**src/rtl/bounce_gen_if.sv**
```systemverilog
// Button-emulator signal bundle: requested level in, noisy button and status out.
interface bounce_gen_if;
  logic       press;
  logic       btn;
  logic       busy;
  logic [7:0] edge_cnt;

  // master drives the requested level; slave is the emulator itself
  modport master (output press, input btn, input busy, input edge_cnt);
  modport slave  (input press, output btn, output busy, output edge_cnt);
endinterface

```
**src/rtl/bounce_gen.sv**
```systemverilog
// Mechanical-switch emulator: on a level request, emits 2*BOUNCES+1 edges spaced
// by LFSR-randomized gaps, ending at the requested level.
module bounce_gen #(
  parameter int unsigned MIN_GAP  = 200,
  parameter int unsigned GAP_BITS = 10,
  parameter int unsigned BOUNCES  = 4,
  parameter logic [15:0] SEED     = 16'hACE1
) (
  input logic         clk,
  input logic         rst,
  bounce_gen_if.slave bus
);

  localparam int unsigned EDGES = 2 * BOUNCES + 1;
  localparam int unsigned GW    = $clog2(MIN_GAP + (1 << GAP_BITS));
  localparam int unsigned SW    = $clog2(EDGES + 1);

  typedef enum logic {STABLE, BOUNCE} state_t;

  state_t        state, state_n;
  logic [15:0]   lfsr, lfsr_n;
  logic [GW-1:0] gap, gap_n, gap_load;
  logic [SW-1:0] seq, seq_n, seq_inc;
  logic          btn, btn_n;
  logic          busy, busy_n;
  logic [7:0]    edge_cnt, edge_cnt_n;

  always_ff @(posedge clk) begin
    if (rst) begin
      state    <= STABLE;
      lfsr     <= SEED;
      gap      <= '0;
      seq      <= '0;
      btn      <= 1'b0;
      busy     <= 1'b0;
      edge_cnt <= 8'd0;
    end else begin
      state    <= state_n;
      lfsr     <= lfsr_n;
      gap      <= gap_n;
      seq      <= seq_n;
      btn      <= btn_n;
      busy     <= busy_n;
      edge_cnt <= edge_cnt_n;
    end
  end

  always_comb begin
    state_n    = state;
    gap_n      = gap;
    seq_n      = seq;
    btn_n      = btn;
    busy_n     = busy;
    edge_cnt_n = edge_cnt;
    seq_inc    = seq + SW'(1);
    lfsr_n     = {lfsr[14:0], lfsr[15] ^ lfsr[13] ^ lfsr[12] ^ lfsr[10]};
    // counter holds G-1 so consecutive edges land exactly G cycles apart
    gap_load   = GW'(MIN_GAP) + GW'(lfsr[GAP_BITS-1:0]) - GW'(1);

    case (state)
      STABLE: begin
        busy_n = 1'b0;
        if (bus.press != btn) begin
          btn_n      = ~btn;
          edge_cnt_n = edge_cnt + 8'd1;
          seq_n      = SW'(1);
          if (BOUNCES != 0) begin
            gap_n   = gap_load;
            state_n = BOUNCE;
            busy_n  = 1'b1;
          end
        end
      end
      BOUNCE: begin
        busy_n = 1'b1;
        if (gap != '0) begin
          gap_n = gap - GW'(1);
        end else begin
          btn_n      = ~btn;
          edge_cnt_n = edge_cnt + 8'd1;
          seq_n      = seq_inc;
          if (seq_inc == SW'(EDGES)) begin
            state_n = STABLE;
            busy_n  = 1'b0;
          end else begin
            gap_n = gap_load;
          end
        end
      end
      default: state_n = STABLE;
    endcase
  end

  assign bus.btn      = btn;
  assign bus.busy     = busy;
  assign bus.edge_cnt = edge_cnt;

endmodule

```
**src/flat_wrapper.sv**
```systemverilog
// flat-port wrapper written by rule: the top's interface ports become plain ports
module bounce_gen_flat 
#(
  parameter int unsigned MIN_GAP  = 200,
  parameter int unsigned GAP_BITS = 10,
  parameter int unsigned BOUNCES  = 4,
  parameter logic [15:0] SEED     = 16'hACE1
)
  (clk, rst, bus_press, bus_btn, bus_busy, bus_edge_cnt);
  bounce_gen_if bus_i ();
  input logic clk;
  input logic rst;
  input wire logic [$bits(bus_i.press)-1:0] bus_press;
  output wire logic [$bits(bus_i.btn)-1:0] bus_btn;
  output wire logic [$bits(bus_i.busy)-1:0] bus_busy;
  output wire logic [$bits(bus_i.edge_cnt)-1:0] bus_edge_cnt;
  assign bus_i.press = bus_press;
  assign bus_btn = bus_i.btn;
  assign bus_busy = bus_i.busy;
  assign bus_edge_cnt = bus_i.edge_cnt;
  bounce_gen #(.MIN_GAP(MIN_GAP), .GAP_BITS(GAP_BITS), .BOUNCES(BOUNCES), .SEED(SEED)) u_core (.clk(clk), .rst(rst), .bus(bus_i));
endmodule
```
**config.mk**
```make
export PLATFORM = asap7
export DESIGN_NAME = bounce_gen_flat
export DESIGN_NICKNAME = d
export VERILOG_FILES = /design/src/rtl/bounce_gen_if.sv /design/src/rtl/bounce_gen.sv /design/src/flat_wrapper.sv
export SDC_FILE = /design/constraint.sdc
export NUM_CORES = 1
export LEC_CHECK = 0
export BUFFER_PORTS_ARGS = -buffer_cell BUFx2_ASAP7_75t_R
export CAP_MARGIN = 20
export CORE_ASPECT_RATIO = 2
export CORE_MARGIN = 3
export CORE_UTILIZATION = 65
export CORNER = BC
export DETAILED_ROUTE_END_ITERATION = 12
export PLACE_DENSITY = 0.86
export SYNTH_ARGS = -nofsm -noshare
export SYNTH_HDL_FRONTEND = slang
export SYNTH_SLANG_ARGS = --single-unit
```
**constraint.sdc**
```tcl
# times in ps, capacitances in fF
create_clock -name clk -period 360 [get_ports clk]
set_input_delay 0 -clock clk [delete_from_list [all_inputs] [get_ports clk]]
set_output_delay 0 -clock clk [all_outputs]
set_load 0.5 [all_outputs]
```
# Word level (Yosys, flattened, before mapping)
# Cells that the tools add are included.
# word_totals
elab_cells	41
in_bits	3
out_inout_bits	10
ff_bits	41
# classes
eq_ne	5
reduce_logical	3
n_addsub	5
muxes	17
bitwise_logic	5
# op_table
op	count
2-to-1 mux 11 bit	3
one-hot mux 11 bit (2 select lines)	1
subtractor 11 x 1 -> 11 bit (second input constant)	2
2-to-1 mux 8 bit	2
one-hot mux 8 bit (2 select lines)	1
adder 8 x 10 -> 11 bit (first input constant)	1
nonzero test 11 bit	1
adder 8 x 1 -> 8 bit (second input constant)	1
2-to-1 mux 4 bit	2
one-hot mux 4 bit (2 select lines)	1
2-to-1 mux 1 bit	5
adder 4 x 1 -> 4 bit (second input constant)	1
equality test 4 bit (second input constant)	1
one-hot mux 1 bit (2 select lines)	2
AND reduction 2 bit	2
!= test 3 bit (second input constant)	1
bitwise XOR 1 bit	3
!= test 2 x 1 -> 1 bit (second input constant)	1
!= test 2 bit (second input constant)	1
inverter 1 bit	2
!= test 1 bit	1

# Logic depth before layout (Yosys ltp)
# Gate-level depths: netlist of the first run.
# logic_depth
ltp_word	5
mapped_depth	7
ltp_nobuf	5

# Worst setup path before layout of the first run
# No wires, ideal clock.
# synth_timing
path_type	reg2reg
start	reg u_core.gap[0]
end	reg u_core.edge_cnt[3] (netlist: u_core.bus.edge_cnt[3])
period_less_slack_ps	195.7
path_buffers	1
path_slack_ps	164.3
setup_time_ps	15.0
required_time_ps	345.0
path_stages_with_launch	7
arrival_ps	180.7
cell_sequence	DFFHQNx1 > AND5x2 > AND4x1 > BUFx6f > OA211x2 > XNOR2x1 > AND2x2
# synth_via
elab_chain_cells	3
# synth_rtl
item	line	source
start, declared	bounce_gen.sv:22	logic [GW-1:0] gap, gap_n, gap_load;
start signal, assigned	bounce_gen.sv:40	gap <= gap_n;
nonzero test 11 bit	bounce_gen.sv:76	if (gap != '0) begin
!= test 2 bit (no source line)	--	
AND reduction 2 bit (no source line)	--	
end signal, assigned	bounce_gen.sv:44	edge_cnt <= edge_cnt_n;
end, declared	bounce_gen.sv:26	logic [7:0] edge_cnt, edge_cnt_n;
# Every way passes these cells.
# A chain may end at the register's enable or synchronous reset.

==> impl_metrics.env, run 1 <==
export IMPL_max_freq_mhz=4190
export IMPL_global_route_overflow_total=0
export IMPL_n_fill_cell=224
export IMPL_slowest_stage="DFFHQNx1"
export IMPL_timing_rr_end="u_core.bus.edge_cnt[7]"
export IMPL_rr_worst_depth=5
export IMPL_r2r_start="u_core.bus.busy"
export IMPL_crit_path_max_incr_delay_ps=60
export IMPL_grt_start_max_net_pins=27
export IMPL_design_die_area_um2=168
export IMPL_hold_ws_ps=10.3
export IMPL_die_height_um=15.6
export IMPL_first_iter_violations=72
export IMPL_routed_wl_m3_um=316
export IMPL_wl_per_cell_um=1.83
export IMPL_grt_first_pass_wirelength_um=892
export IMPL_floorplan_io_pins=13
export IMPL_dominantRegCellSynth="DFFHQNx1"
export IMPL_yosys_cell_types_count=34
export IMPL_ff2ff_setup_slack_ps=121
export IMPL_antenna_violating_nets_post_route=0
export IMPL_number_of_antenna_cells_inserted=0
export IMPL_cts_sink_count=41
export IMPL_cp_top_family="simple AND/OR/NAND/NOR gates"
export IMPL_first_global_vias=1903
export IMPL_initial_core_util=0.686
export IMPL_crit_fanout=12
export IMPL_timing_critical_path_cells="INVx1 -> AND4x1 -> OA21x2 -> AND3x1 -> OA21x2"
export IMPL_critPathMostFrequentCell="OA21x2"
export IMPL_routed_wirelength_um=552
export IMPL_wl_on_m2_um=166
export IMPL_drt_vias_per_instance=6.41
export IMPL_finalSetupViolCount=0
export IMPL_nets_final=236
export IMPL_post_synth_instance_area_um2=29.9
export IMPL_worstSetupEndpointType="flop"
export IMPL_clock_skew_final_ps=4.16
export IMPL_port_buffers=12
export IMPL_synth_async_reset_ratio=0
export IMPL_crit_buf_inv=1
export IMPL_synth_sequential_area_ratio=0.399
export IMPL_die_w_um=10.8
export IMPL_detailroute_wirelength_m4_um=51
export IMPL_power_density_nw_per_um2=20100
export IMPL_setup_repair_after_global_routing_missed_its_margin="no"
export IMPL_clkLatencyLatePin_ps=42
export IMPL_slew_limit_headroom=0.542
export IMPL_mostFrequentLayoutCell="DFFHQNx1"
export IMPL_path_depth=5
export IMPL_min_period_over_period=0.663
export IMPL_final_hold_violation_count=0
export IMPL_detailroute_via_count=1937
export IMPL_gp_congestion=0.544
export IMPL_crit_path_launch_type="flop"
export IMPL_cts_tree="done"
export IMPL_leakagePower_uw=0.0202
export IMPL_drcViolationCount=0
export IMPL_numCtsBuffers=5
export IMPL_postCtsSetupRepairBufs=0
export IMPL_timing_critical_path_required_ps=394
export IMPL_drive_above_1_share=0.350
export IMPL_clkTransAtPathRegs_ps=33
export IMPL_layout_cells_most_common_list="DFFHQNx1, INVx1, BUFx2"
export IMPL_cts_max_path_buffers=2
export IMPL_crit_path_end="u_core.bus.edge_cnt[7]"
export IMPL_number_of_instances_in_the_synthesized_netlist=221
export IMPL_fin_ws_ps=121
export IMPL_tns_ps=0
export IMPL_ys_warn_count=1
export IMPL_timing_setup_critical_path_class="flop to flop"
export IMPL_yosys_register_bits=41
export IMPL_area_growth_from_synthesis_to_layout_pct=11.6
export IMPL_final_max_slew_violation_count=0
export IMPL_detail_route_first_pass_iterations=2
export IMPL_dp_worst_setup_slack_ps=126
export IMPL_hold_removal_path_class="input port to flop"
export IMPL_detailed_placer_s_ending_hpwl_um=410
export IMPL_crit_start="u_core.bus.busy"
export IMPL_vdd_ir_drop_max_mv=9.50
export IMPL_mapped_nets=224
export IMPL_layout_min_cycle_time_ps=239
export IMPL_status="finished, final reports clean"
export IMPL_crit_arrival_ps=272
export IMPL_cap_viol_max_count=0
export IMPL_tightest_slew_ps=146
export IMPL_routed_top_layer="M5"
export IMPL_grt_util_all_layers=0.0408
export IMPL_cts_htree_levels=2
export IMPL_fp_row_count=34
export IMPL_clock_root_buffer="BUFx2"
export IMPL_synth_area_per_cell_um2=0.135
export IMPL_core_um2=43.6
-- area by class of cell --
cell class | instances | area, µm² | share of cell area
clock buffer | 6 | 0.802 | 0.0240
clock inverter | 2 | 0.423 | 0.0127
inverter | 23 | 1.01 | 0.0301
multi-input combinational | 146 | 16.1 | 0.481
sequential | 41 | 12.0 | 0.358
tap | 68 | 1.98 | 0.0593
timing repair buffer | 16 | 1.17 | 0.0349
-- registers in the layout (all words and copies together), names as in the netlist --
register and flops:
u_core.bus.edge_cnt 8, u_core.gap 11, u_core.lfsr 16, u_core.bus.busy 1
u_core.seq 4, u_core.bus.btn 1
-- power by group --
part | switching (µW) | internal (µW) | total, µW
Combinational | 139 | 141 | 280
Clock | 68.8 | 61.7 | 131
Sequential | 39.5 | 222 | 262
Total | 247 | 425 | 672
-- synthesized netlist by cell type (3+ instances only) --
cell type,n,area [µm²]
BUFx2,9,0.656
XOR2x2,7,1.12
XNOR2x1,3,0.525
OR2x2,6,0.525
NAND2x1,15,1.31
OA21x2,9,0.919
AND2x2,14,1.22
NOR2x1,17,1.49
OA211x2,8,0.933
AND4x1,4,0.408
XNOR2x2,7,1.12
DFFHQNx1,41,12.0
AO32x1,5,0.583
OR3x1,5,0.437
AO21x1,12,1.05
INVx1,23,1.01
AOI21x1,9,1.05
AND3x1,7,0.612
-- worst reg2reg max path, stage by stage, from the launching register on --
cell	delay (ps)
DFFHQNx1	60
INVx1	46
AND4x1	56
OA21x2	34
AND3x1	20
OA21x2	15
-- through the flow --
stage	instances	total power [µW]	area, µm²	util
3_3_place_gp	290	538	31.9	0.731
5_1_grt	302	689	33.4	0.766
3_5_place_dp	290	543	31.9	0.731
4_1_cts	302	669	33.4	0.766
2_1_floorplan	221	518	29.9	-
6_report	302	672	33.4	0.766
-- layer usage --
metal  vias up  GRT usage
M2        1057     0.0680
M4          12     0.0190
M3         104     0.0933
M1         764          -
M7           -          0
M6           0          0
M5           0     0.0152
-- cells by family (layout without fill, tap and decap cells) --
| logic type | after synthesis | after routing | synth area share |
|---|---|---|---|
| flops | 41 | 41 | 0.399 |
| buf+inv | 34 | 47 | 0.0633 |
| compound gates | 52 | 52 | 0.198 |
| xor+xnor | 17 | 17 | 0.0925 |
| simple gates | 77 | 77 | 0.246 |
-- how the worst min path moves through the flow --
stage                     slack, ps                     end  cells after the start             from
after floorplan                  19          u_core.lfsr[2]                      2              rst
after global placement           31         u_core.lfsr[15]                      1  u_core.lfsr[14]
after detailed placement         31         u_core.lfsr[15]                      1  u_core.lfsr[14]
after CTS                         9  u_core.bus.edge_cnt[5]                      5              rst
after global routing             10          u_core.lfsr[8]                      5              rst
final                            10  u_core.bus.edge_cnt[5]                      5              rst
-- what timing repair did --
action	4_1_cts	5_1_grt
hold buffers	4	0
gates resized for setup	0	0
hold endpoints to repair	16	0
setup endpoints to repair	0	0
No activity file was read; power rests on OpenSTA's default activity.
==> run 2, diff against run 1 <==
- CORE_UTILIZATION: 65 -> 60
- PLACE_DENSITY: 0.86 -> 0.81
- clock period: 360 -> 250 ps (I/O delays scaled with it)
==> run 2 against run 1 <==
Net effect:
- first-iteration DRC count fell by 36%
- die area rose by 4.4%
- non-clock buffer count fell by 1
- worst setup slack got worse by 88 ps
- sequential power rose by 44%
- clock power rose by 32%
- final cell count rose by 0.66%
- utilization fell by 7.9 points
- worst hold slack got worse by 6.5 ps
- sequential share of layout area rose by 0.25 points
- global-route usage fell by 0.62 points
- critical path type unchanged
- largest power group unchanged
- highest routed layer unchanged
==> impl_metrics.env, run 2 (synthesized netlist as in run 1, its figures left out) <==
export IMPL_status="finished, final reports clean"
export IMPL_grt_start_max_net_pins=27
export IMPL_timing_critical_path_required_ps=282
export IMPL_grt_first_pass_wirelength_um=806
export IMPL_area_growth_from_synthesis_to_layout_pct=10.9
export IMPL_fp_row_count=36
export IMPL_cts_sink_count=41
export IMPL_finish_utilization=0.687
export IMPL_numCtsBuffers=5
export IMPL_crit_fanout=9
export IMPL_internal_power_uw=613
export IMPL_drcViolationCount=0
export IMPL_timing_setup_critical_path_class="flop to flop"
export IMPL_mostFrequentLayoutCell="DFFHQNx1"
export IMPL_worst_hold_startpoint="rst"
export IMPL_routed_top_layer="M5"
export IMPL_cap_viol_max_count=0
export IMPL_design_die_area_um2=176
export IMPL_layout_min_cycle_time_ps=217
export IMPL_final_hold_violation_count=0
export IMPL_drt_vias_per_instance=6.09
export IMPL_max_freq_mhz=4610
export IMPL_crit_path_launch_type="flop"
export IMPL_global_route_overflow_total=0
export IMPL_share_comb_of_total_power=0.421
export IMPL_switching_power_uw=334
export IMPL_cts_max_path_buffers=2
export IMPL_r2r_start="u_core.gap[0]"
export IMPL_clock_skew_final_ps=3.51
export IMPL_largest_registers="u_core.lfsr x16, u_core.gap x11, u_core.bus.edge_cnt x8"
export IMPL_tns_ps=0
export IMPL_switching_share=0.353
export IMPL_clkLatencyLatePin_ps=40
export IMPL_layout_cells_most_common_list="DFFHQNx1, INVx1, BUFx2"
export IMPL_port_buffers=12
export IMPL_setup_repair_after_global_routing_missed_its_margin="no"
export IMPL_sequentialPowerShare=0.397
export IMPL_detail_route_first_pass_iterations=4
export IMPL_ff2ff_setup_slack_ps=33
export IMPL_routed_wl_m3_um=295
export IMPL_rr_worst_depth=5
export IMPL_largest_register_ffs=16
export IMPL_detailroute_wirelength_m4_um=44
export IMPL_detailed_placer_s_ending_hpwl_um=397
export IMPL_largest_register="u_core.lfsr"
export IMPL_wl_on_m2_um=160
export IMPL_worstSetupEndpointType="flop"
export IMPL_finalSetupViolCount=0
export IMPL_crit_arrival_ps=250
export IMPL_cts_tree="done"
export IMPL_leakagePower_uw=0.0201
export IMPL_routed_wirelength_um=509
export IMPL_first_global_vias=1848
export IMPL_die_w_um=11.0
export IMPL_worst_hold_path_endpoint="u_core.gap[7]"
export IMPL_core_um2=48.3
export IMPL_die_height_um=16.0
export IMPL_timing_rr_end="u_core.bus.edge_cnt[7]"
export IMPL_wl_per_cell_um=1.67
export IMPL_nets_final=235
export IMPL_dp_cells=296
export IMPL_share_clk_of_total_power=0.182
export IMPL_antenna_violating_nets_post_route=0
export IMPL_detailroute_via_count=1850
export IMPL_initial_core_util=0.620
export IMPL_gp_congestion=0.524
export IMPL_min_period_over_period=0.868
export IMPL_hold_removal_path_class="input port to flop"
export IMPL_finalPower_uw=948
export IMPL_first_iter_violations=46
export IMPL_layout_cells_non_filler=304
export IMPL_floorplan_io_pins=13
export IMPL_slew_limit_headroom=0.528
export IMPL_tightest_slew_ps=151
export IMPL_clkTransAtPathRegs_ps=28
export IMPL_grt_util_all_layers=0.0346
export IMPL_clock_root_buffer="BUFx2"
export IMPL_number_of_antenna_cells_inserted=0
export IMPL_power_density_nw_per_um2=28600
export IMPL_worst_hold_path_num_cells=4
export IMPL_final_max_slew_violation_count=0
export IMPL_vdd_ir_drop_max_mv=14.0
export IMPL_postCtsSetupRepairBufs=0
export IMPL_drive_above_1_share=0.345
export IMPL_cts_htree_levels=2
==> run 2: cell types whose count changed in the layout (fill, tap and decap cells not counted), sizes merged <==
cell / previous run / this run
CKINVDC: 1 / 0
INV: 24 / 23
==> run 2: worst max-delay path by stage <==
stage                     slack (ps)     startpoint  cells past startpoint                endpoint
after CTS                         35  u_core.gap[0]                      5  u_core.bus.edge_cnt[7]
after global placement            36  u_core.gap[0]                      5  u_core.bus.edge_cnt[3]
after floorplan                   54  u_core.gap[0]                      6  u_core.bus.edge_cnt[3]
after detailed placement          33  u_core.gap[0]                      5  u_core.bus.edge_cnt[3]
after global routing              29  u_core.gap[0]                      5  u_core.bus.edge_cnt[7]
final                             33  u_core.gap[0]                      5  u_core.bus.edge_cnt[7]
==> run 2: metal layers <==
metal	vias up	track usage
M1	763	-
M4	10	0.0205
M3	64	0.0844
M6	0	0
M5	0	0.00795
M2	1013	0.0521
M7	-	0
==> run 2: metrics by stage <==
stage          setup WS, ps  hold WS [ps]  instance area, µm²
2_1_floorplan          54.3          18.6                29.9
3_3_place_gp           36.3          30.7                32.2
3_5_place_dp           33.3          31.8                32.2
4_1_cts                35.0          2.63                33.2
5_1_grt                28.7          5.33                33.2
6_report               32.9          3.83                33.2
==> run 2: cell type report <==
cell class	instances	area [µm²]
Multi-Input combinational cell	146	16.1
Fill cell	281	15.1
Timing Repair Buffer	15	1.12
Tap cell	72	2.10
Sequential cell	41	12.0
Inverter	23	1.01
Clock buffer	7	0.919
==> run 2: what timing repair did <==
item                       in CTS  in global routing
hold endpoints to repair       16                  0
setup endpoints to repair       0                  0
gates resized for setup         0                  0
hold buffers                    1                  0
==> run 2: power groups by stage <==
stage	Combinational [µW]	Sequential [µW]	Clock (µW)
after floorplan	377	369	0
after global placement	394	385	0
after detailed placement	397	386	0
after CTS	398	376	172
after global routing	414	379	179
final	399	376	173
==> run 2: worst max-delay path: stages (launching register included) <==
cell and delay (ps):
DFFHQNx1 54, AND5x2 38, AND4x1 48, OA21x2 31, AND3x1 19, OA21x2 15
==> run 3, diff against run 2 <==
- CORE_UTILIZATION: 60 -> 50
- PLACE_DENSITY: 0.81 -> 0.69
==> run 3 against run 2 <==
Net effect:
- sequential power hardly changed
- worst hold slack gained 1.3 ps
- worst setup slack gained 2.0 ps
- flip-flop and latch count stayed put
- final cell count increased by 2.6%
==> impl_metrics.env, run 3 (synthesized netlist as in run 1, its figures left out) <==
export IMPL_status="finished, final reports clean"
export IMPL_detail_route_first_pass_iterations=2
export IMPL_power_density_nw_per_um2=27100
export IMPL_grt_start_max_net_pins=19
export IMPL_gp_congestion=0.517
export IMPL_min_period_over_period=0.861
export IMPL_cap_viol_max_count=0
export IMPL_post_cts_resized_instances=0
export IMPL_number_of_antenna_cells_inserted=0
export IMPL_initial_core_util=0.526
export IMPL_detailroute_via_count=1853
export IMPL_tns_ps=0
export IMPL_max_freq_mhz=4650
export IMPL_largest_register="u_core.lfsr"
export IMPL_hold_ws_ps=5.13
export IMPL_timing_critical_path_required_ps=283
export IMPL_routed_wirelength_um=521
export IMPL_wl_on_m2_um=168
export IMPL_postCtsSetupRepairBufs=0
export IMPL_worst_hold_startpoint="rst"
export IMPL_fp_row_count=39
export IMPL_drive_above_1_share=0.350
export IMPL_timing_rr_end="u_core.bus.edge_cnt[7]"
export IMPL_post_cts_hold_buffer_count=1
export IMPL_layout_min_cycle_time_ps=215
export IMPL_core_um2=56.9
export IMPL_numCtsBuffers=5
export IMPL_setup_repair_after_global_routing_missed_its_margin="no"
export IMPL_leakagePower_uw=0.0198
export IMPL_grt_first_pass_wirelength_um=840
export IMPL_drt_vias_per_instance=5.94
export IMPL_cts_max_path_buffers=2
export IMPL_wl_per_cell_um=1.67
export IMPL_tightest_slew_ps=83.5
export IMPL_crit_path_launch_type="flop"
export IMPL_slew_limit_headroom=0.739
export IMPL_r2r_start="u_core.gap[0]"
export IMPL_layout_cells_most_common_list="DFFHQNx1, INVx1, BUFx2"
export IMPL_floorplan_io_pins=13
export IMPL_ff2ff_setup_slack_ps=35
export IMPL_mostFrequentLayoutCell="DFFHQNx1"
export IMPL_clkLatencyLatePin_ps=41
export IMPL_crit_arrival_ps=248
export IMPL_final_max_slew_violation_count=0
export IMPL_design_die_area_um2=194
export IMPL_cts_sink_count=41
export IMPL_clkTransAtPathRegs_ps=28
export IMPL_area_growth_from_synthesis_to_layout_pct=10.7
export IMPL_routed_wl_m3_um=300
export IMPL_hold_removal_path_class="input port to flop"
export IMPL_final_hold_violation_count=0
export IMPL_rr_worst_depth=5
export IMPL_cts_tree="done"
export IMPL_antenna_violating_nets_post_route=0
export IMPL_worst_hold_path_num_cells=4
export IMPL_first_iter_violations=45
export IMPL_crit_fanout=9
export IMPL_global_route_overflow_total=0
export IMPL_die_w_um=11.5
export IMPL_vdd_ir_drop_max_mv=10.8
export IMPL_port_buffers=12
export IMPL_dp_worst_setup_slack_ps=34.5
export IMPL_worstSetupEndpointType="flop"
export IMPL_nets_final=236
export IMPL_clock_skew_final_ps=4.30
export IMPL_die_height_um=16.9
export IMPL_timing_setup_critical_path_class="flop to flop"
export IMPL_grt_util_all_layers=0.0332
export IMPL_fin_ws_ps=34.9
export IMPL_finish_utilization=0.583
export IMPL_finalSetupViolCount=0
export IMPL_finalPower_uw=900
export IMPL_cts_htree_levels=2
export IMPL_worst_hold_path_endpoint="u_core.gap[1]"
export IMPL_largest_registers="u_core.lfsr x16, u_core.gap x11, u_core.bus.edge_cnt x8"
export IMPL_drcViolationCount=0
export IMPL_detailed_placer_s_ending_hpwl_um=404
export IMPL_detailroute_wirelength_m4_um=38
export IMPL_largest_register_ffs=16
export IMPL_clock_root_buffer="BUFx2"
export IMPL_first_global_vias=1830
## run 3: power breakdown
part	leakage [µW]	total, µW	internal (µW)	switching (µW)
clock network	0.000391	125	38.1	86.8
logic	0.0130	398	204	194
registers	0.00645	377	320	57.3
## run 3: critical path, stage by stage, from the launching register on
cell and delay (ps):
DFFHQNx1 55, AND5x2 37, AND4x1 47, OA21x2 31
AND3x1 19, OA21x2 15
## run 3: final cells by class
cell class | count | area (µm²)
tap | 78 | 2.27
fill | 333 | 23.7
timing repair buffer | 16 | 1.21
sequential | 41 | 12.0
inverter | 23 | 1.01
clock inverter | 2 | 0.175
multi-input combinational | 146 | 16.1
clock buffer | 6 | 0.437
## run 3: routing by layer
layer / track usage / part of all wire
M2: 0.0528 / 0.32
M3: 0.0777 / 0.58
M4: 0.0171 / 0.073
M5: 0.0121 / 0.025
M6: 0 / 0
M7: 0 / 0
## run 3: worst max path at each step
stage	from	cells after the start	endpoint	slack, ps
after floorplan	u_core.gap[0]	6	u_core.bus.edge_cnt[3]	54
after global placement	u_core.gap[0]	5	u_core.bus.edge_cnt[3]	37
after detailed placement	u_core.gap[0]	5	u_core.bus.edge_cnt[7]	34
after CTS	u_core.gap[0]	5	u_core.bus.edge_cnt[7]	35
after global routing	u_core.gap[0]	5	u_core.bus.edge_cnt[3]	30
final	u_core.gap[0]	5	u_core.bus.edge_cnt[7]	35
## run 3: metrics by stage
| stage | std cells | cell area (µm²) |
|---|---|---|
| 6_report | 312 | 33.1 |
| 5_1_grt | 312 | 33.1 |
| 4_1_cts | 312 | 33.1 |
| 3_5_place_dp | 303 | 32.5 |
| 3_3_place_gp | 303 | 32.5 |
| 2_1_floorplan | 221 | 29.9 |
